Note: the PDK is modified. The flow below ran on ASAP7 with modified .lib files, in which the cells' delays, pin capacitances and power were randomly rescaled. The results are therefore not those of the original ASAP7. The other PDK files (.lef, .gds, wire RC) are unchanged.

[src/rtl/load_scoreboard_pkg.sv]
// Shared register-file constants and address type for the pending-load scoreboard.
package load_scoreboard_pkg;

  localparam int REG_ADDR_W = 5;
  localparam int NUM_XREG   = 32;

  typedef logic [REG_ADDR_W-1:0] xreg_addr_t;

endpackage

[src/rtl/load_scoreboard_sb_counter.sv]
// Per-register saturating up/down counter of outstanding loads.
module sb_counter #(
  parameter int CNT_W = 2,
  parameter int DEC_W = 2
) (
  input  logic             clk_i,
  input  logic             resetb_i,
  input  logic             clk_en_i,
  input  logic             inc,
  input  logic [DEC_W-1:0] dec,
  input  logic             flush,
  output logic [CNT_W-1:0] count,
  output logic             underflow
);

  // Two guard bits so the sign and the overflow are both visible.
  localparam int SUM_W = ((CNT_W > DEC_W) ? CNT_W : DEC_W) + 2;
  localparam logic signed [SUM_W-1:0] MAX_S = SUM_W'((1 << CNT_W) - 1);

  logic signed [SUM_W-1:0] sum;

  function automatic logic [CNT_W-1:0] sat_cnt(input logic signed [SUM_W-1:0] s);
    if (s < 0)
      return '0;
    else if (s > MAX_S)
      return MAX_S[CNT_W-1:0];
    else
      return s[CNT_W-1:0];
  endfunction

  always_comb begin
    sum       = SUM_W'(count) + SUM_W'(inc) - SUM_W'(dec);
    underflow = !flush && (sum < 0);
  end

  always_ff @(posedge clk_i or negedge resetb_i) begin
    if (!resetb_i)
      count <= '0;
    else if (clk_en_i) begin
      if (flush)
        count <= '0;
      else
        count <= sat_cnt(sum);
    end
  end

endmodule

[src/rtl/load_scoreboard.sv]
// Decode-stage pending-load scoreboard: per-register load counters, multi-channel
// clears and combinational stall evaluation for source reads and the destination.
module load_scoreboard
  import load_scoreboard_pkg::*;
#(
  parameter int NRD        = 2,
  parameter int NCLR       = 2,
  parameter int CNT_W      = 2,
  parameter int WAW_STRICT = 0,
  parameter int CLR_BYPASS = 1
) (
  input  logic                       clk_i,
  input  logic                       clk_en_i,
  input  logic                       resetb_i,
  input  logic [NRD-1:0]             rd_i,
  input  logic [REG_ADDR_W*NRD-1:0]  rd_addr_i,
  input  logic                       dst_chk_i,
  input  logic [REG_ADDR_W-1:0]      dst_addr_i,
  input  logic                       issue_i,
  input  logic [REG_ADDR_W-1:0]      issue_addr_i,
  input  logic [NCLR-1:0]            clr_i,
  input  logic [REG_ADDR_W*NCLR-1:0] clr_addr_i,
  input  logic                       flush_i,
  output logic                       stall_o,
  output logic                       busy_o,
  output logic                       err_underflow_o
);

  localparam int HIT_W = $clog2(NCLR + 1);
  localparam logic [CNT_W-1:0] CNT_MAX = {CNT_W{1'b1}};

  logic [HIT_W-1:0] hits [NUM_XREG];
  logic [CNT_W-1:0] cnt  [NUM_XREG];
  logic [CNT_W-1:0] eff  [NUM_XREG];
  logic [NUM_XREG-1:0] uf;

  function automatic logic [CNT_W-1:0] sat_sub(input logic [CNT_W-1:0] c,
                                               input logic [HIT_W-1:0] h);
    if ({{HIT_W{1'b0}}, c} < {{CNT_W{1'b0}}, h})
      return '0;
    else
      return c - CNT_W'(h);
  endfunction

  always_comb begin
    for (int r = 0; r < NUM_XREG; r++)
      hits[r] = '0;
    for (int r = 0; r < NUM_XREG; r++)
      for (int k = 0; k < NCLR; k++)
        if (clr_i[k] && clr_addr_i[k*REG_ADDR_W +: REG_ADDR_W] == REG_ADDR_W'(r))
          hits[r] = hits[r] + HIT_W'(1);
  end

  // x0 is hardwired: no counter, never pending.
  assign cnt[0] = '0;
  assign uf[0]  = 1'b0;

  for (genvar r = 1; r < NUM_XREG; r++) begin : g_cnt
    sb_counter #(
      .CNT_W (CNT_W),
      .DEC_W (HIT_W)
    ) u_cnt (
      .clk_i     (clk_i),
      .resetb_i  (resetb_i),
      .clk_en_i  (clk_en_i),
      .inc       (issue_i && (issue_addr_i == REG_ADDR_W'(r))),
      .dec       (hits[r]),
      .flush     (flush_i),
      .count     (cnt[r]),
      .underflow (uf[r])
    );
  end

  always_comb begin
    for (int r = 0; r < NUM_XREG; r++)
      eff[r] = (CLR_BYPASS != 0) ? sat_sub(cnt[r], hits[r]) : cnt[r];
  end

  always_comb begin
    xreg_addr_t a;
    stall_o = 1'b0;
    for (int k = 0; k < NRD; k++) begin
      a = rd_addr_i[k*REG_ADDR_W +: REG_ADDR_W];
      if (rd_i[k] && a != '0 && eff[a] != '0)
        stall_o = 1'b1;
    end
    if (dst_chk_i && dst_addr_i != '0) begin
      if (WAW_STRICT != 0) begin
        if (eff[dst_addr_i] != '0)
          stall_o = 1'b1;
      end else if (eff[dst_addr_i] == CNT_MAX)
        stall_o = 1'b1;
    end
  end

  always_comb begin
    busy_o = 1'b0;
    for (int r = 1; r < NUM_XREG; r++)
      if (cnt[r] != '0)
        busy_o = 1'b1;
  end

  // Underflow is reported one enabled cycle after the offending clear.
  always_ff @(posedge clk_i or negedge resetb_i) begin
    if (!resetb_i)
      err_underflow_o <= 1'b0;
    else if (clk_en_i)
      err_underflow_o <= |uf;
  end

endmodule

[config.mk]
export PLATFORM = asap7
export DESIGN_NAME = load_scoreboard
export DESIGN_NICKNAME = d
export VERILOG_FILES = /design/src/rtl/load_scoreboard_pkg.sv /design/src/rtl/load_scoreboard_sb_counter.sv /design/src/rtl/load_scoreboard.sv
export SDC_FILE = /design/constraint.sdc
export NUM_CORES = 1
export LEC_CHECK = 0
export CORE_MARGIN = 1
export CORE_UTILIZATION = 35
export CORNER = TC
export CTS_CLUSTER_DIAMETER = 15
export DETAILED_ROUTE_END_ITERATION = 8
export DONT_BUFFER_PORTS = 1
export GPL_ROUTABILITY_DRIVEN = 0
export HOLD_SLACK_MARGIN = 3.0
export PLACE_DENSITY_LB_ADDON = 0.12
export SETUP_SLACK_MARGIN = 10.0
export SLEW_MARGIN = 10
export SYNTH_ARGS = -nofsm -noshare
export SYNTH_HDL_FRONTEND = slang
export SYNTH_SLANG_ARGS = --single-unit
export TC_NLDM_LIB_FILES = /design/modified/asap7sc7p5t_AO_RVT_TT_nldm_211120.lib /design/modified/asap7sc7p5t_INVBUF_RVT_TT_nldm_220122.lib /design/modified/asap7sc7p5t_OA_RVT_TT_nldm_211120.lib /design/modified/asap7sc7p5t_SIMPLE_RVT_TT_nldm_211120.lib /design/modified/asap7sc7p5t_SEQ_RVT_TT_nldm_220123.lib
[constraint.sdc]
# times in ps, capacitances in fF
create_clock -name clk_i -period 1550 [get_ports clk_i]
set_input_delay 0 -clock clk_i [delete_from_list [all_inputs] [get_ports clk_i]]
set_output_delay 0 -clock clk_i [all_outputs]
set_load 5 [all_outputs]
[asap7_excerpts/config.mk]
# From asap7/config.mk (excerpt)
# A value set with ?= is a default, which the design's own settings replace.
export DONT_USE_CELLS          = *x1p*_ASAP7* *xp*_ASAP7*
export DONT_USE_CELLS          += SDF* ICG*
export IO_PLACER_H             ?= M4
export IO_PLACER_V             ?= M5
export PLACE_DENSITY ?= 0.60
export MIN_ROUTING_LAYER       ?= M2
export MIN_CLK_ROUTING_LAYER   ?= M4
export MAX_ROUTING_LAYER       ?= M7
[asap7_excerpts/tech.lef]
# From asap7/lef/asap7_tech_1x_201209.lef (excerpt)
LAYER M2
  TYPE ROUTING ;
  DIRECTION HORIZONTAL ;
  WIDTH 0.018 ;
  PITCH 0.045 0.036 ;
END M2
LAYER M3
  TYPE ROUTING ;
  DIRECTION VERTICAL ;
  PITCH 0.036 ;
  WIDTH 0.018 ;
END M3
LAYER M4
  TYPE ROUTING ;
  DIRECTION HORIZONTAL ;
  PITCH 0.048 ;
  WIDTH 0.024 ;
END M4
LAYER M5
  TYPE ROUTING ;
  DIRECTION VERTICAL ;
  PITCH 0.048 ;
  WIDTH 0.024 ;
END M5
LAYER M6
  TYPE ROUTING ;
  DIRECTION HORIZONTAL ;
  PITCH 0.064 ;
  WIDTH 0.032 ;
END M6
LAYER M7
  TYPE ROUTING ;
  DIRECTION VERTICAL ;
  PITCH 0.064 ;
  WIDTH 0.032 ;
  TYPE ROUTING ;
  DIRECTION VERTICAL ;
END M7
# From asap7/lef/asap7sc7p5t_28_R_1x_220121a.lef (excerpt)
SITE asap7sc7p5t
  CLASS CORE ;
  SIZE 0.054 BY 0.270 ;
END asap7sc7p5t
[asap7_excerpts/setRC.tcl]
# From asap7/setRC.tcl (excerpt)
# kohm/um and fF/um, for estimates until the routed wires are extracted.
set_layer_rc -layer M2 -resistance 4.62311E-02 -capacitance 1.84542E-01
set_layer_rc -layer M3 -resistance 3.63251E-02 -capacitance 1.53955E-01
set_layer_rc -layer M4 -resistance 2.03083E-02 -capacitance 1.89434E-01
set_layer_rc -layer M5 -resistance 1.93005E-02 -capacitance 1.71593E-01
set_layer_rc -layer M6 -resistance 1.18619E-02 -capacitance 1.76146E-01
set_layer_rc -layer M7 -resistance 1.25311E-02 -capacitance 1.47030E-01
set_wire_rc -signal -resistance 3.23151E-02 -capacitance 1.73323E-01
set_wire_rc -clock -resistance 5.13971E-02 -capacitance 1.44549E-01
[asap7_excerpts/modified/cells.lib]
/* modified .lib (not the original values) */
/* Excerpt of the modified library that the flow read. Cells: for some kinds of gate, the type with
   the most instances after synthesis of the first run. It also covers part of the worst setup path
   after layout of the first run. Delay tables are given for some arcs of that path, cut to the rows
   and columns near its slews and loads. Where several tables fit an arc's edges, the slowest sets
   its delay; tables that set no delay on this path are left out. The other tables are samples, cut
   to their first index points. All files have the units and conditions of the first. Everything
   else is left out. */
/* /design/modified/asap7sc7p5t_AO_RVT_TT_nldm_211120.lib (modified) */
library (asap7sc7p5t_AO_RVT_TT_nldm_211120) {
  delay_model : table_lookup;
  capacitive_load_unit (1,ff);
  leakage_power_unit : "1pW";
  time_unit : "1ps";
  voltage_unit : "1V";
  nom_voltage : 0.7;
  lu_table_template (delay_template_7x7_x1) {
    variable_1 : input_net_transition;
    variable_2 : total_output_net_capacitance;
  }
  power_lut_template (power_template_7x7_x1) {
    variable_1 : input_transition_time;
    variable_2 : total_output_net_capacitance;
  }
  cell (AO21x1_ASAP7_75t_R) {
    area : 0.08748;
    leakage_power () {
      value : 163.8;
    }
    pin (Y) {
      direction : output;
      function : "(A1 * A2) + (B)";
      internal_power () {
        related_pin : "B";
        when : "(!A1 * !A2)";
        rise_power (power_template_7x7_x1) {
          index_1 ("5, 10");
          index_2 ("0.72, 1.44");
          values ( \
            "0.0747933, 0.0777932", \
            "0.0717149, 0.0745454" \
          );
        }
      }
    }
    pin (A1) {
      direction : input;
      capacitance : 0.517103;
    }
    pin (A2) {
      direction : input;
      capacitance : 0.530119;
    }
    pin (B) {
      direction : input;
      capacitance : 0.530785;
    }
  }
  cell (AOI221x1_ASAP7_75t_R) {
    area : 0.20412;
    pin (Y) {
      direction : output;
      function : "(!A1 * !B1 * !C) + (!A1 * !B2 * !C) + (!A2 * !B1 * !C) + (!A2 * !B2 * !C)";
      timing () {
        related_pin : "A2";
        timing_sense : negative_unate;
        timing_type : combinational;
        when : "(A1 * !B1 * !B2 * !C)";
        cell_fall (delay_template_7x7_x1) {
          index_1 ("10, 20, 40");
          index_2 ("1.44, 2.88");
          values ( \
            "25.449, 35.7435", \
            "28.3, 38.5369", \
            "33.8959, 44.4641" \
          );
        }
      }
    }
    pin (A1) {
      direction : input;
      capacitance : 0.820518;
    }
    pin (A2) {
      direction : input;
      capacitance : 0.77698;
    }
    pin (B1) {
      direction : input;
      capacitance : 0.820223;
    }
    pin (B2) {
      direction : input;
      capacitance : 0.782228;
    }
    pin (C) {
      direction : input;
      capacitance : 0.808406;
    }
  }
}
/* /design/modified/asap7sc7p5t_INVBUF_RVT_TT_nldm_220122.lib (modified) */
library (asap7sc7p5t_INVBUF_RVT_TT_nldm_211120) {
  lu_table_template (delay_template_7x7_x1) {
    variable_1 : input_net_transition;
    variable_2 : total_output_net_capacitance;
  }
  cell (BUFx2_ASAP7_75t_R) {
    area : 0.0729;
    leakage_power () {
      value : 162.347;
    }
    pin (Y) {
      direction : output;
      function : "A";
      timing () {
        related_pin : "A";
        timing_sense : positive_unate;
        timing_type : combinational;
        cell_rise (delay_template_7x7_x1) {
          index_1 ("5, 10, 20");
          index_2 ("1.44, 2.88");
          values ( \
            "20.7383, 24.7986", \
            "22.9152, 26.8902", \
            "26.8713, 30.8731" \
          );
        }
      }
    }
    pin (A) {
      direction : input;
      capacitance : 0.683877;
    }
  }
  cell (INVx1_ASAP7_75t_R) {
    area : 0.04374;
    leakage_power () {
      value : 90.0395;
    }
    pin (Y) {
      direction : output;
      function : "!A";
      timing () {
        related_pin : "A";
        timing_sense : negative_unate;
        timing_type : combinational;
        cell_rise (delay_template_7x7_x1) {
          index_1 ("5, 10");
          index_2 ("0.72, 1.44, 2.88");
          values ( \
            "6.21643, 8.85712, 14.018", \
            "7.82942, 10.4543, 15.5816" \
          );
        }
      }
    }
    pin (A) {
      direction : input;
      capacitance : 0.588932;
    }
  }
}
/* /design/modified/asap7sc7p5t_OA_RVT_TT_nldm_211120.lib (modified) */
library (asap7sc7p5t_OA_RVT_TT_nldm_211120) {
  lu_table_template (delay_template_7x7_x1) {
    variable_1 : input_net_transition;
    variable_2 : total_output_net_capacitance;
  }
  power_lut_template (power_template_7x7_x1) {
    variable_1 : input_transition_time;
    variable_2 : total_output_net_capacitance;
  }
  cell (OA211x2_ASAP7_75t_R) {
    area : 0.11664;
    pin (Y) {
      direction : output;
      function : "(A1 * B * C) + (A2 * B * C)";
      timing () {
        related_pin : "B";
        timing_sense : positive_unate;
        timing_type : combinational;
        when : "(A1 * !A2 * C)";
        cell_rise (delay_template_7x7_x1) {
          index_1 ("20, 40, 80, 160");
          index_2 ("2.88, 5.76, 11.52");
          values ( \
            "37.1198, 44.5195, 57.5983", \
            "42.0926, 49.5345, 62.6371", \
            "49.4298, 56.9784, 70.239", \
            "59.5997, 67.2994, 80.6325" \
          );
        }
      }
    }
    pin (A1) {
      direction : input;
      capacitance : 0.658924;
    }
    pin (A2) {
      direction : input;
      capacitance : 0.697826;
    }
    pin (B) {
      direction : input;
      capacitance : 0.531646;
    }
    pin (C) {
      direction : input;
      capacitance : 0.546013;
    }
  }
  cell (OA21x2_ASAP7_75t_R) {
    area : 0.10206;
    leakage_power () {
      value : 209.83;
    }
    pin (Y) {
      direction : output;
      function : "(A1 * B) + (A2 * B)";
      internal_power () {
        related_pin : "B";
        when : "(!A1 * A2)";
        rise_power (power_template_7x7_x1) {
          index_1 ("5, 10, 20");
          index_2 ("1.44, 2.88");
          values ( \
            "0.216256, 0.226707", \
            "0.211646, 0.221781", \
            "0.206436, 0.211128" \
          );
        }
      }
    }
    pin (A1) {
      direction : input;
      capacitance : 0.748823;
    }
    pin (A2) {
      direction : input;
      capacitance : 0.789603;
    }
    pin (B) {
      direction : input;
      capacitance : 0.773083;
    }
  }
}
/* /design/modified/asap7sc7p5t_SIMPLE_RVT_TT_nldm_211120.lib (modified) */
library (asap7sc7p5t_SIMPLE_RVT_TT_nldm_211120) {
  lu_table_template (delay_template_7x7_x1) {
    variable_1 : input_net_transition;
    variable_2 : total_output_net_capacitance;
  }
  cell (AND2x2_ASAP7_75t_R) {
    area : 0.08748;
    leakage_power () {
      value : 137.803;
    }
    pin (Y) {
      direction : output;
      function : "(A * B)";
    }
    pin (A) {
      direction : input;
      capacitance : 0.478493;
    }
    pin (B) {
      direction : input;
      capacitance : 0.521059;
    }
  }
  cell (AND4x1_ASAP7_75t_R) {
    area : 0.10206;
    pin (Y) {
      direction : output;
      function : "(A * B * C * D)";
      timing () {
        related_pin : "C";
        timing_sense : positive_unate;
        timing_type : combinational;
        cell_rise (delay_template_7x7_x1) {
          index_1 ("10, 20");
          index_2 ("1.44, 2.88");
          values ( \
            "44.9305, 54.076", \
            "47.3165, 56.453" \
          );
        }
      }
    }
    pin (A) {
      direction : input;
      capacitance : 0.588674;
    }
    pin (B) {
      direction : input;
      capacitance : 0.546996;
    }
    pin (C) {
      direction : input;
      capacitance : 0.543811;
    }
    pin (D) {
      direction : input;
      capacitance : 0.562101;
    }
  }
  cell (MAJx2_ASAP7_75t_R) {
    area : 0.13122;
    leakage_power () {
      value : 243.835;
    }
    pin (Y) {
      direction : output;
      function : "(A * B) + (A * C) + (B * C)";
      timing () {
        related_pin : "A";
        timing_sense : positive_unate;
        timing_type : combinational;
        cell_rise (delay_template_7x7_x1) {
          index_1 ("5, 10, 20");
          index_2 ("1.44, 2.88");
          values ( \
            "30.7472, 36.2032", \
            "32.8402, 38.2853", \
            "37.4297, 42.8536" \
          );
        }
      }
    }
    pin (A) {
      direction : input;
      capacitance : 0.549809;
    }
    pin (B) {
      direction : input;
      capacitance : 1.03749;
    }
    pin (C) {
      direction : input;
      capacitance : 0.882289;
    }
  }
  cell (NAND2x1_ASAP7_75t_R) {
    area : 0.08748;
    leakage_power () {
      value : 147.802;
    }
    pin (Y) {
      direction : output;
      function : "(!A) + (!B)";
    }
    pin (A) {
      direction : input;
      capacitance : 1.31694;
    }
    pin (B) {
      direction : input;
      capacitance : 1.31714;
    }
  }
  cell (NAND3x1_ASAP7_75t_R) {
    area : 0.16038;
    pin (Y) {
      direction : output;
      function : "(!A) + (!B) + (!C)";
      timing () {
        related_pin : "C";
        timing_sense : negative_unate;
        timing_type : combinational;
        cell_rise (delay_template_7x7_x1) {
          index_1 ("40, 80, 160");
          index_2 ("0.72, 1.44");
          values ( \
            "34.8768, 39.4417", \
            "48.2064, 54.4069", \
            "67.4646, 75.4572" \
          );
        }
      }
    }
    pin (A) {
      direction : input;
      capacitance : 1.72046;
    }
    pin (B) {
      direction : input;
      capacitance : 1.67624;
    }
    pin (C) {
      direction : input;
      capacitance : 1.60664;
    }
  }
  cell (NOR2x1_ASAP7_75t_R) {
    area : 0.08748;
    leakage_power () {
      value : 141.969;
    }
    pin (Y) {
      direction : output;
      function : "(!A * !B)";
      timing () {
        related_pin : "B";
        timing_sense : negative_unate;
        timing_type : combinational;
        cell_fall (delay_template_7x7_x1) {
          index_1 ("80, 160, 320");
          index_2 ("1.44, 2.88, 5.76");
          values ( \
            "35.0467, 47.3909, 65.7485", \
            "47.0494, 63.8438, 89.2222", \
            "63.5638, 85.9752, 120.775" \
          );
        }
      }
    }
    pin (A) {
      direction : input;
      capacitance : 1.34182;
    }
    pin (B) {
      direction : input;
      capacitance : 1.36302;
    }
  }
  cell (OR3x1_ASAP7_75t_R) {
    area : 0.08748;
    leakage_power () {
      value : 149.168;
    }
    pin (Y) {
      direction : output;
      function : "(A) + (B) + (C)";
    }
    pin (A) {
      direction : input;
      capacitance : 0.621084;
    }
    pin (B) {
      direction : input;
      capacitance : 0.580715;
    }
    pin (C) {
      direction : input;
      capacitance : 0.581015;
    }
  }
  cell (OR4x1_ASAP7_75t_R) {
    area : 0.10206;
    pin (Y) {
      direction : output;
      function : "(A) + (B) + (C) + (D)";
      timing () {
        related_pin : "C";
        timing_sense : positive_unate;
        timing_type : combinational;
        cell_rise (delay_template_7x7_x1) {
          index_1 ("10, 20, 40");
          index_2 ("0.72, 1.44");
          values ( \
            "21.2499, 25.3167", \
            "25.4409, 29.5004", \
            "31.3913, 35.5242" \
          );
        }
      }
    }
    pin (A) {
      direction : input;
      capacitance : 0.625984;
    }
    pin (B) {
      direction : input;
      capacitance : 0.579448;
    }
    pin (C) {
      direction : input;
      capacitance : 0.575166;
    }
    pin (D) {
      direction : input;
      capacitance : 0.595594;
    }
  }
  cell (TIEHIx1_ASAP7_75t_R) {
    area : 0.04374;
    leakage_power () {
      value : 1.56076;
    }
    pin (H) {
      direction : output;
      function : "1";
    }
  }
  cell (XNOR2x2_ASAP7_75t_R) {
    area : 0.16038;
    leakage_power () {
      value : 290.941;
    }
    pin (Y) {
      direction : output;
      function : "(A * B) + (!A * !B)";
      timing () {
        related_pin : "A";
        timing_sense : positive_unate;
        timing_type : combinational;
        when : "B";
        cell_rise (delay_template_7x7_x1) {
          index_1 ("5, 10");
          index_2 ("1.44, 2.88, 5.76");
          values ( \
            "26.366, 30.8157, 38.4571", \
            "27.7562, 32.2053, 39.8482" \
          );
        }
      }
    }
    pin (A) {
      direction : input;
      capacitance : 0.885116;
    }
    pin (B) {
      direction : input;
      capacitance : 0.855717;
    }
  }
}
/* /design/modified/asap7sc7p5t_SEQ_RVT_TT_nldm_220123.lib (modified) */
library (asap7sc7p5t_SEQ_RVT_TT_nldm_220123) {
  lu_table_template (delay_template_7x7) {
    variable_1 : input_net_transition;
    variable_2 : total_output_net_capacitance;
  }
  power_lut_template (passive_power_template_7x1) {
    variable_1 : input_transition_time;
  }
  cell (DFFASRHQNx1_ASAP7_75t_R) {
    area : 0.37908;
    leakage_power () {
      value : 346.266;
    }
    pin (QN) {
      direction : output;
      function : "IQN";
      timing () {
        related_pin : "CLK";
        timing_sense : non_unate;
        timing_type : rising_edge;
        cell_rise (delay_template_7x7) {
          index_1 ("10, 20, 40");
          index_2 ("11.52, 23.04");
          values ( \
            "124.038, 178.322", \
            "128.025, 182.125", \
            "134.579, 188.864" \
          );
        }
      }
    }
    pin (CLK) {
      direction : input;
      capacitance : 0.472157;
      internal_power () {
        when : "(!D * !RESETN * !SETN * !QN)";
        rise_power (passive_power_template_7x1) {
          index_1 ("5, 10");
          values ( \
            "0.341778, 0.338058" \
          );
        }
      }
    }
    pin (D) {
      direction : input;
      capacitance : 0.572913;
    }
    pin (RESETN) {
      direction : input;
      capacitance : 0.754586;
    }
    pin (SETN) {
      direction : input;
      capacitance : 1.10104;
    }
    ff (IQN,IQNN) {
      clear : "!SETN";
      clocked_on : "CLK";
      next_state : "!D";
      preset : "!RESETN";
    }
  }
}
(results with the modified .lib)
* Use of the excerpt's cells after synthesis of the first run
** Cells by type
- AO21x1 :: number 114, total area 9.973 sq um
- OA21x2 :: number 108, total area 11.022 sq um
- BUFx2 :: number 108, total area 7.873 sq um
- INVx1 :: number 106, total area 4.636 sq um
- OR3x1 :: number 80, total area 6.998 sq um
- DFFASRHQNx1 :: number 63, total area 23.882 sq um
- AND2x2 :: number 63, total area 5.511 sq um
- OA211x2 :: number 61, total area 7.115 sq um
- NAND2x1 :: number 59, total area 5.161 sq um
- AND4x1 :: number 50, total area 5.103 sq um
- OR4x1 :: number 41, total area 4.184 sq um
- NOR2x1 :: number 40, total area 3.499 sq um
- XNOR2x2 :: number 37, total area 5.934 sq um
- MAJx2 :: number 32, total area 4.199 sq um
- NAND3x1 :: number 13, total area 2.085 sq um
- AOI221x1 :: number 2, total area 0.408 sq um
- TIEHIx1 :: number 1, total area 0.044 sq um
- other types (30) :: number 372, total area 45.898 sq um
- all cells :: number 1350, total area 153.527 sq um

* Worst setup path after layout of the first run, arc by arc
Extracted parasitics: loads include the wires, and delays are computed at the effective capacitance, not at the whole load.
** Start of the path
- Path kind :: register -> output
- Launch clock arrival :: 90.5 ps
** Arc by arc
- DFFASRHQNx1 :: pins CLK to QN, transitions rise to rise, input wire delay 0.0 ps, input slew 30.8 ps, fanout 11, load capacitance 13.19 fF, cell delay 137.6 ps
- NOR2x1 :: pins B to Y, transitions rise to fall, input wire delay 3.4 ps, input slew 155.4 ps, fanout 1, load capacitance 1.55 fF, cell delay 47.6 ps
- NAND3x1 :: pins C to Y, transitions fall to rise, input wire delay 0.1 ps, input slew 53.5 ps, fanout 1, load capacitance 0.63 fF, cell delay 38.7 ps
- OA211x2 :: pins B to Y, transitions rise to rise, input wire delay 0.1 ps, input slew 50.4 ps, fanout 3, load capacitance 3.01 fF, cell delay 44.2 ps
- OR4x1 :: pins C to Y, transitions rise to rise, input wire delay 0.5 ps, input slew 23.4 ps, fanout 1, load capacitance 0.79 fF, cell delay 26.8 ps
- AND4x1 :: pins C to Y, transitions rise to rise, input wire delay 0.1 ps, input slew 16.9 ps, fanout 1, load capacitance 1.54 fF, cell delay 47.1 ps
- AO21x1 :: pins B to Y, transitions rise to rise, input wire delay 0.3 ps, input slew 28.7 ps, fanout 1, load capacitance 0.88 fF, cell delay 25.3 ps
- OA21x2 :: pins A2 to Y, transitions rise to rise, input wire delay 0.1 ps, input slew 15.0 ps, fanout 1, load capacitance 0.87 fF, cell delay 23.6 ps
- AOI221x1 :: pins A2 to Y, transitions rise to fall, input wire delay 0.1 ps, input slew 10.8 ps, fanout 1, load capacitance 2.64 fF, cell delay 34.0 ps
- OR3x1 :: pins A to Y, transitions fall to fall, input wire delay 0.6 ps, input slew 55.7 ps, fanout 1, load capacitance 5.61 fF, cell delay 75.1 ps
** End of the path
- Arrival time :: 597.1 ps
- Required time :: 1550.0 ps
- Setup slack :: 952.9 ps

(results with the modified .lib)
==> results of run 1 <==
## state kept, by name (all words and copies together), names as in the netlist
signal             count
err_underflow_o        1
g_cnt.u_cnt.count     62
## kinds of logic (layout without fill, tap and decap cells)
kind of cell | count (synthesis) | after routing | synth area share [%]
adders and majority gates | 33 | 33 | 2.87
DFF | 63 | 63 | 15.6
buffers and inverters | 228 | 167 | 8.98
xor gates and xnor gates | 52 | 52 | 5.44
and+or+nand+nor | 500 | 500 | 31.7
AOI/OAI and AO/OA | 473 | 473 | 35.4
other | 1 | 63 | 0.0285
## worst paths after layout
path                                          start                        to  slack [ps]  cells past startpoint
min reg2reg                 g_cnt[7].u_cnt.count[0]   g_cnt[7].u_cnt.count[0]         100                      1
max reg2reg                 g_cnt[9].u_cnt.count[0]           err_underflow_o        1050                      9
min                                        clk_en_i  g_cnt[13].u_cnt.count[1]          11                      2
max                        g_cnt[13].u_cnt.count[0]                   stall_o         953                      9
max in group asynchronous                  resetb_i  g_cnt[20].u_cnt.count[1]        1473                      6
min in group asynchronous                  resetb_i  g_cnt[15].u_cnt.count[1]          24                      6
## layer usage
metal	share of wire (%)	wire length [um]
M7	0	0
M3	46	2570
M4	12	675
M2	39	2150
M6	0	0
M5	2.4	135
## per-stage QoR
stage	total power (uW)	cell area, sq um	hold slack, ps	std cells	utilization (%)
finish	128	157	10.6	1505	36.1
global route	132	157	4.06	1505	36.1
CTS	128	157	3.47	1505	36.1
detailed placement	87.1	152	-20.3	1449	35.0
global placement	87.1	152	-20.2	1449	35.0
floorplan	85.6	156	-25.0	1412	-
## worst max-delay path, cell delays in order (launching register included)
cell and delay (ps):
DFFASRHQNx1 138, NOR2x1 48, NAND3x1 39, OA211x2 44, OR4x1 27, AND4x1 47
AO21x1 25, OA21x2 24, AOI221x1 34, OR3x1 75
## final cells by class
| type | count | share of cell area [%] |
|---|---|---|
| Multi-Input combinational cell | 1058 | 73.8 |
| Sequential cell | 63 | 15.2 |
| Inverter | 109 | 3.06 |
| Tap cell | 154 | 2.86 |
| Timing Repair Buffer | 42 | 2.23 |
| Tie cell | 63 | 1.75 |
| Clock buffer | 15 | 1.10 |
| Clock inverter | 1 | 0.0279 |
## power breakdown
part           total, uW  internal, uW  switching, uW  leakage (uW)
clock network       36.7          14.8           21.9       0.00266
logic               49.6          20.7           28.7         0.173
registers           41.5          37.0           4.52        0.0107
total                128          72.5           55.1         0.186
## placed cells by master, fill, tap and decap left out, drive strengths merged, types with 2 or more instances in the layout
cell type,instances
OA22,15
AND2,65
XOR2,15
AO211,3
AO21,114
NOR3,4
NAND3,13
NAND2,59
OR3,80
XNOR2,37
AND4,52
OAI22,47
AO22,38
AOI22,2
INV,110
AND3,56
AO31,2
BUF,57
OR5,8
AOI21,12
MAJ,32
AOI211,4
OR2,46
OA211,61
AOI221,2
DFFASRHQN,63
OA33,4
TIEHI,63
OA21,108
AO32,22
OR4,41
NOR2,41
AND5,35
OAI21,23
AO221,14
==> metrics, run 1 <==
Arr. time, crit path=597 ps; DRT Pass-1 Iters=4; Worst VDD drop=approximately 0.29 mV; Leak Pwr=0.186 uW; Clock Latency Late Sink=~90 ps; pwr/cell area=~810 nW/um^2; Setup TNS=0 ps; Fmax achieved=1670 MHz; Area Overhead vs Synth=2.28%; fillers=between 2000 and 2500; clk buf depth=2; Seq/Total Area, Yosys=15.6%; critical path startpoint category=flop; TritonCTS buffer count=9; wirelength, routed=5530 um; Clock Skews=5.07 ps; Data required, critical path=about 1600 ps; area share of the largest cell type after synthesis=15.6%; top_reg_cell synth=DFFASRHQNx1; GR Util M4=4.51%; max cap viols=0; final setup vio count=0; vias per inst=9.52; Final period util=38.5%; I/O pins=43; Placeable Area=434 sq um; Netlist cell types=47; gr usage total=12.3%; crit end category=output port; worst hold-check path type=in -> reg; DRC=0; die extent in x=22.9 um; area leader, netlist=DFFASRHQNx1; Antenna Cells=0; post-route antenna net violation count=0; Slew HR=31.9%; Sink Count=63; largest net degree at the start of global routing=64; Crit Path Category=reg -> out; Reg clk slew, reported paths=slightly above 30 ps; GR Util M2=29.3%; DR WL/cell=3.68 um; crit-path max FO=11; Worst Slack Setup Final=roughly 950 ps; Starting DRT DRC Count=474; Post-CTS Setup Bufs=0; fin. max-slew vios=0; fraction of layout cells with a size suffix above 1=33.8%; Post-layout nets=1387; M3 GRT Util=23.4%; endpoints failing hold=0; clk root buf=BUFx4; Sequential Area=between 20 and 25 sq um; Syn Inst Count=1350; Post-Syn Area per Cell=0.114 sq um; area of the multi-input gates=116 sq um; Synth area leaders=DFFASRHQNx1 16%, OA21x2 7.2%, AO21x1 6.5%, BUFx2 5.1%, OA211x2 4.6%; unrepaired setup endpoints after global routing=false; Yosys Warn Count=1; Least-Margin Pin Slew=around 220 ps; H-tree levels=3; outcome=finished, final reports clean; Post-CTS Hold Fix Bufs=40; Vias=14300; Async S/R FF share, synth=100%; top cells by count, synth=114 x AO21x1, 108 x BUFx2, 108 x OA21x2; Port Buf Inserts=0; first-pass GRT wire length=7710 um; hpwl dp=4050 um; Rows=77; vias in the first global route=11700; TritonCTS clock tree=done; Seq cells post-synth=63; die area=526 sq um; remaining global-route overflow=0; dpl ws=952 ps; busiest layer in global routing=M2; Die Y=22.9 um; most common cell in the netlist=AO21x1; min Tclk post-route=around 600 ps; Mapped Area=154 sq um; Initial Util=35.3%
Power figures use the tool's default switching activity.
==> run 2, diff against run 1 <==
ABC_AREA = 1   (was unset)
clock period = 540 ps   (was 1550 ps; I/O delays follow)
(results with the modified .lib)
==> run 2 against run 1 <==
Critical path depth is 2 higher. Clock skew is 2.3 ps higher. Power rose to 3.0 times the previous value. Core utilization rose by 0.21 points. Cell count grew 5.0%. Clock-buffer cell count shrank 2. Sequential share of layout area is 0.088 points lower. First-iteration DRC count shrank 49%. Non-clock buffer count shrank 17.
==> metrics, run 2 <==
post-route antenna net violation count=0; power share of the sequential group=31.4%; unrepaired setup endpoints after global routing=false; Arr. time, crit path=496 ps; top cells by count, synth=208 x INVx1, 146 x NAND2x1, 124 x AOI21x1; crit-path max cell delay=101 ps; crit-path cells=INVx1 -> NOR2x1 -> NAND2x1 -> AOI21x1 -> INVx1 -> AND3x1 -> OAI21x1 -> AOI21x1 -> OAI21x1 -> AOI22x1 -> NAND2x1; remaining global-route overflow=0; Clock Latency Late Sink=~92 ps; endpoints failing hold=0; internal power=204 uW; DR WL M4=334 um; DRT Pass-1 Iters=4; Comb pwr share=42.3%; worst hold slack=8.44 ps; Post-CTS Setup Bufs=0; Least-Margin Pin Slew=165 ps; fraction of layout cells with a size suffix above 1=20.7%; Rows=77; area leader, netlist=DFFASRHQNx1; Routed M2 length=1980 um; largest net degree at the start of global routing=between 60 and 70; Syn Inst Count=~1400; area share of the largest cell type after synthesis=15.5%; outcome=finished, final reports clean; fin util=36.4%; wirelength, routed=4640 um; clk root buf=BUFx4; Synth area leaders=DFFASRHQNx1 16%, XOR2x2 9.7%, AOI21x1 9.4%, NAND2x1 8.3%, NOR2x1 6.1%; DR WL/cell=slightly below 3 um; Seq cells post-synth=63; Netlist cell types=42; crit-path max FO=5; top_reg_cell synth=DFFASRHQNx1; Clock Skews=~7.4 ps; min Tclk post-route=~500 ps; fillers=2282; Area Overhead vs Synth=2.69%; Data required, critical path=540 ps; Reg with most FFs=g_cnt.u_cnt.count; Worst VDD drop=0.928 mV; TritonCTS clock tree=done; Mapped Area=154 sq um; Post-Syn Area per Cell=0.109 sq um; Setup TNS=0 ps; vias in the first global route=10600; I/O pins=43; Placeable Area=434 sq um; gr usage total=10.5%; M3 WL=2220 um; die extent in x=roughly 23 um; Tot Pwr=388 uW; Fmax achieved=2010 MHz; most common cell in the netlist=INVx1; vias per inst=around 7.9; fin. max-slew vios=0; Antenna Cells=0; TritonCTS buffer count=9; Slowest cell on crit path=DFFASRHQNx1; crit end category=output port; Largest register FFs=62; Final period util=~92%; Sink Count=63; commonest cells after routing, fill and taps aside=208 x INVx1, 146 x NAND2x1, 124 x AOI21x1; Crit Path Category=reg -> out; hpwl dp=3720 um; sw frac=47.3%; final setup vio count=0; die area=around 530 sq um; critical path startpoint category=flop; Worst Slack Setup Final=43.6 ps; Net Sw Power=between 150 and 200 uW; Leak Pwr=around 0.19 uW; Vias=12500; Port Buf Inserts=0; Async S/R FF share, synth=100%; Reg clk slew, reported paths=30 ps; Yosys Warn Count=1; Clock Power Share=between 20% and 30%; pwr/cell area=2450 nW/um^2; largest registers=g_cnt.u_cnt.count: 62 flops, err_underflow_o: 1 flops; clk buf depth=2; dpl ws=47.6 ps; Slew HR=48.5%; Initial Util=35.4%; H-tree levels=3; Seq/Total Area, Yosys=15.5%; Die Y=23.0 um; worst hold-check path type=in -> reg; Post-CTS Hold Fix Bufs=16; Starting DRT DRC Count=240; max cap viols=0; Post-layout nets=1463; DRC=0; commonest non-fill, non-tap cell in the layout=INVx1; first-pass GRT wire length=6620 um
run 2: cell types whose count changed after synthesis, moves of 32 or more:
cell / change
OA21x2: -70
OR2x2: -34
MAJx2: -32
OR3x1: -58
OR4x1: -33
NAND2x1: +87
OAI21x1: +47
OAI22x1: -43
INVx1: +102
AOI21x1: +112
NOR2x1: +67
XOR2x2: +79
OA211x2: -57
run 2: per-stage QoR:
| step | instances | instance area (sq um) |
|---|---|---|
| 2_1_floorplan | 1477 | 157 |
| 3_3_place_gp | 1549 | 155 |
| 3_5_place_dp | 1549 | 155 |
| 4_1_cts | 1581 | 158 |
| 5_1_grt | 1581 | 158 |
| 6_report | 1581 | 158 |
run 2: routing by layer:
layer  part of all wire [%]  global-route usage, %  up-vias
M5                      2.2                   2.28        0
M1                        -                      -     4679
M3                       48                   20.8      619
M2                       43                   25.9     7185
M7                        0                      0        -
M6                        0                      0        0
M4                      7.2                   2.02       60
run 2: cells by family (layout without fill, tap and decap cells):
| kind of cell | count (synthesis) | count (layout) | share of synthesized area, % |
|---|---|---|---|
| compound gates | 427 | 427 | 31.5 |
| xor+xnor | 107 | 107 | 11.2 |
| fa+ha+maj | 1 | 1 | 0.133 |
| buf+inv | 310 | 260 | 10.9 |
| flops | 63 | 63 | 15.5 |
| other cells | 1 | 63 | 0.0284 |
| simple gates | 506 | 506 | 30.8 |
run 2: power by group through the flow:
stage                     sequential, uW  combinational (uW)  clock, uW
after floorplan                      120                 148          0
after global placement               125                 158          0
after detailed placement             125                 158          0
after CTS                            122                 164        105
after global routing                 122                 171        109
final                                122                 164        102
run 2: area by class of cell:
| cell class | instances | area [sq um] | share of cell area (%) |
|---|---|---|---|
| clock inverter | 3 | 0.248 | 0.157 |
| inverter | 219 | 9.78 | 6.19 |
| multi-input combinational | 1041 | 113 | 71.6 |
| timing repair buffer | 25 | 2.22 | 1.40 |
| tap | 154 | 4.49 | 2.84 |
| tie | 63 | 2.76 | 1.74 |
| sequential | 63 | 23.9 | 15.1 |
| clock buffer | 13 | 1.47 | 0.932 |
run 2: final timing paths:
kind | start | to | slack (ps) | cells past startpoint
worst max-delay path | g_cnt[3].u_cnt.count[0] | stall_o | 44 | 11
worst min-delay path | issue_addr_i[0] | g_cnt[1].u_cnt.count[0] | 8 | 6
worst max register to register | g_cnt[11].u_cnt.count[1] | err_underflow_o | 95 | 10
worst min register to register | g_cnt[6].u_cnt.count[1] | g_cnt[6].u_cnt.count[1] | 96 | 2
max in group asynchronous | resetb_i | g_cnt[14].u_cnt.count[0] | 459 | 6
min in group asynchronous | resetb_i | g_cnt[3].u_cnt.count[0] | 18 | 6
run 2: critical path, delay by kind of cell (launching register included):
kind                   cells  cell delay (ps)
buffers and inverters      2               65
DFF                        1              101
and+or+nand+nor            4              141
AOI/OAI and AO/OA          5               96
==> run 3, diff against run 2 <==
==> constraint.sdc (replaced) <==
# times in ps, capacitances in fF
create_clock -name clk_i -period 450 [get_ports clk_i]
set_input_delay 0 -clock clk_i [delete_from_list [all_inputs] [get_ports clk_i]]
set_output_delay 0 -clock clk_i [all_outputs]
set_load 1 [all_outputs]
(results with the modified .lib)
==> run 3 against run 2 <==
The flow now finishes with violations (setup timing). Sequential share of layout area fell by 1.4 points. Sequential power up 17%. Clock power is essentially flat. Critical endpoint unchanged. Cell area is 10% higher. Global-route usage up 0.43 points. Core utilization increased by 3.7 points. Clock skew decreased by 2.4 ps.
==> metrics, run 3 (synthesis results as in run 2) <==
Data required, critical path=approximately 450 ps; commonest cells after routing, fill and taps aside=209 x INVx1, 179 x BUFx3, 145 x NAND2x1; gr usage total=10.9%; Hold Path Sink=err_underflow_o; Reg with most FFs=g_cnt.u_cnt.count; Slowest cell on crit path=DFFASRHQNx1; H-tree levels=3; largest registers=g_cnt.u_cnt.count: 62 flops, err_underflow_o: 1 flops; reg-to-reg endpoint=err_underflow_o; fin. max-slew vios=0; commonest non-fill, non-tap cell in the layout=INVx1; Crit Path Category=reg -> out; outcome=finished with violations; die extent in x=between 20 and 25 um; post-place instance area=170 sq um; clk root buf=BUFx4; remaining global-route overflow=0; final instance area=174 sq um; crit-path max FO=5; Reg clk slew, reported paths=29 ps; Placeable Area=434 sq um; Arr. time, crit path=between 400 and 500 ps; Worst VDD drop=0.991 mV; R2R Path Start=g_cnt[2].u_cnt.count[1]; Clock Latency Late Sink=roughly 90 ps; DR WL/cell=2.74 um; I/O pins=43; Area Overhead vs Synth=13.1%; Setup TNS=-2.24 ps; M3 WL=approximately 2300 um; Tot Pwr=463 uW; failing checks=setup timing; hold path cells=4; Largest register FFs=62; Initial Util=~35%; Slew HR=about 36%; Worst R2R Setup Slack=approximately 23 ps; vias in the first global route=~11000; worst hold slack=around 13 ps; Register-to-Register Path Depth=9; die area=527 sq um; largest net degree at the start of global routing=64; TritonCTS clock tree=done; min Tclk post-route=452 ps; max cap viols=0; Leak Pwr=0.227 uW; crit-path max cell delay=around 100 ps; Least-Margin Pin Slew=a little over 200 ps; pwr/cell area=roughly 2700 nW/um^2; wirelength, routed=4820 um; Hold Crit Start=flush_i; DR WL M4=402 um; Die Y=between 20 and 25 um; final setup vio count=1; Vias=around 13000; Worst Slack Setup Final=-2.24 ps; fraction of layout cells with a size suffix above 1=about 30%; TritonCTS buffer count=9; Sink Count=63; hpwl dp=3860 um; Starting DRT DRC Count=286; Antenna Cells=0; Clock Skews=5.00 ps; Fmax achieved=about 2200 MHz; crit-path cells=NOR2x1 -> NAND2x1 -> AOI21x1 -> INVx1 -> AND3x1 -> OAI21x1 -> AOI21x1 -> OAI21x1 -> AOI22x1 -> NAND2x1; unrepaired setup endpoints after global routing=true; endpoints failing hold=0; post-route antenna net violation count=0; crit end category=output port; DRC=0; Post-layout nets=roughly 1600; worst hold-check path type=in -> reg; clk buf depth=2; Final period util=100%; Routed M2 length=2030 um; first-pass GRT wire length=6910 um; vias per inst=7.63; DRT Pass-1 Iters=4; Rows=77; Port Buf Inserts=0; critical path startpoint category=flop; fillers=2350
==> run 3: cell count changes in the layout (fill, tap and decap cells not counted), sizes merged <==
| cell | previous run | this run |
|---|---|---|
| BUF | 38 | 213 |
| INV | 222 | 221 |
==> run 3: repair_timing <==
item,in CTS,in global routing
hold endpoints to repair,65,0
hold buffers,14,0
setup buffers,10,5
pin swaps,6,6
setup endpoints to repair,1,2
==> run 3: through the flow <==
stage          utilization [%]  worst slack, ps  std cells
2_1_floorplan                -            0.251       1477
3_3_place_gp              39.1            -5.90       1713
3_5_place_dp              39.1            -7.43       1713
4_1_cts                   39.9            -13.0       1750
5_1_grt                   40.1            -25.5       1755
6_report                  40.1            -2.24       1755
==> run 3: area by class of cell <==
| cell class | instances | area [sq um] | area share (%) |
|---|---|---|---|
| Clock buffer | 11 | 1.15 | 0.662 |
| Tap cell | 154 | 4.49 | 2.58 |
| Tie cell | 63 | 2.76 | 1.58 |
| Inverter | 219 | 9.94 | 5.71 |
| Timing Repair Buffer | 202 | 18.2 | 10.5 |
| Multi-Input combinational cell | 1041 | 113 | 65.2 |
| Sequential cell | 63 | 23.9 | 13.7 |
| Clock inverter | 2 | 0.117 | 0.0670 |
==> run 3: how the worst max path moves through the flow <==
stage	start	end	depth (start not counted)
5_1_grt	g_cnt[2].u_cnt.count[1]	stall_o	10
3_5_place_dp	clr_addr_i[0]	err_underflow_o	15
4_1_cts	g_cnt[2].u_cnt.count[1]	stall_o	10
6_report	g_cnt[3].u_cnt.count[1]	stall_o	10
2_1_floorplan	clr_i[0]	err_underflow_o	16
3_3_place_gp	clr_i[0]	err_underflow_o	14
==> run 3: power by group <==
part	switching (uW)	internal, uW
sequential	9.66	133
clock	70.6	34.8
combinational	137	78.1
==> run 3: worst max-delay path: cells and delay by family, from the launching register on <==
kind                   cells  cell delay, ps
and+or+nand+nor            4             135
DFF                        1             104
AOI/OAI and AO/OA          5              94
buffers and inverters      1              26
==> run 3: layer usage <==
metal	global-route usage [%]	part of all wire, %	vias up
M1	-	-	5030
M2	27.1	42	7607
M3	21.5	48	697
M4	2.86	8.3	54
M5	1.64	1.6	0
M6	0	0	0
M7	0	0	-
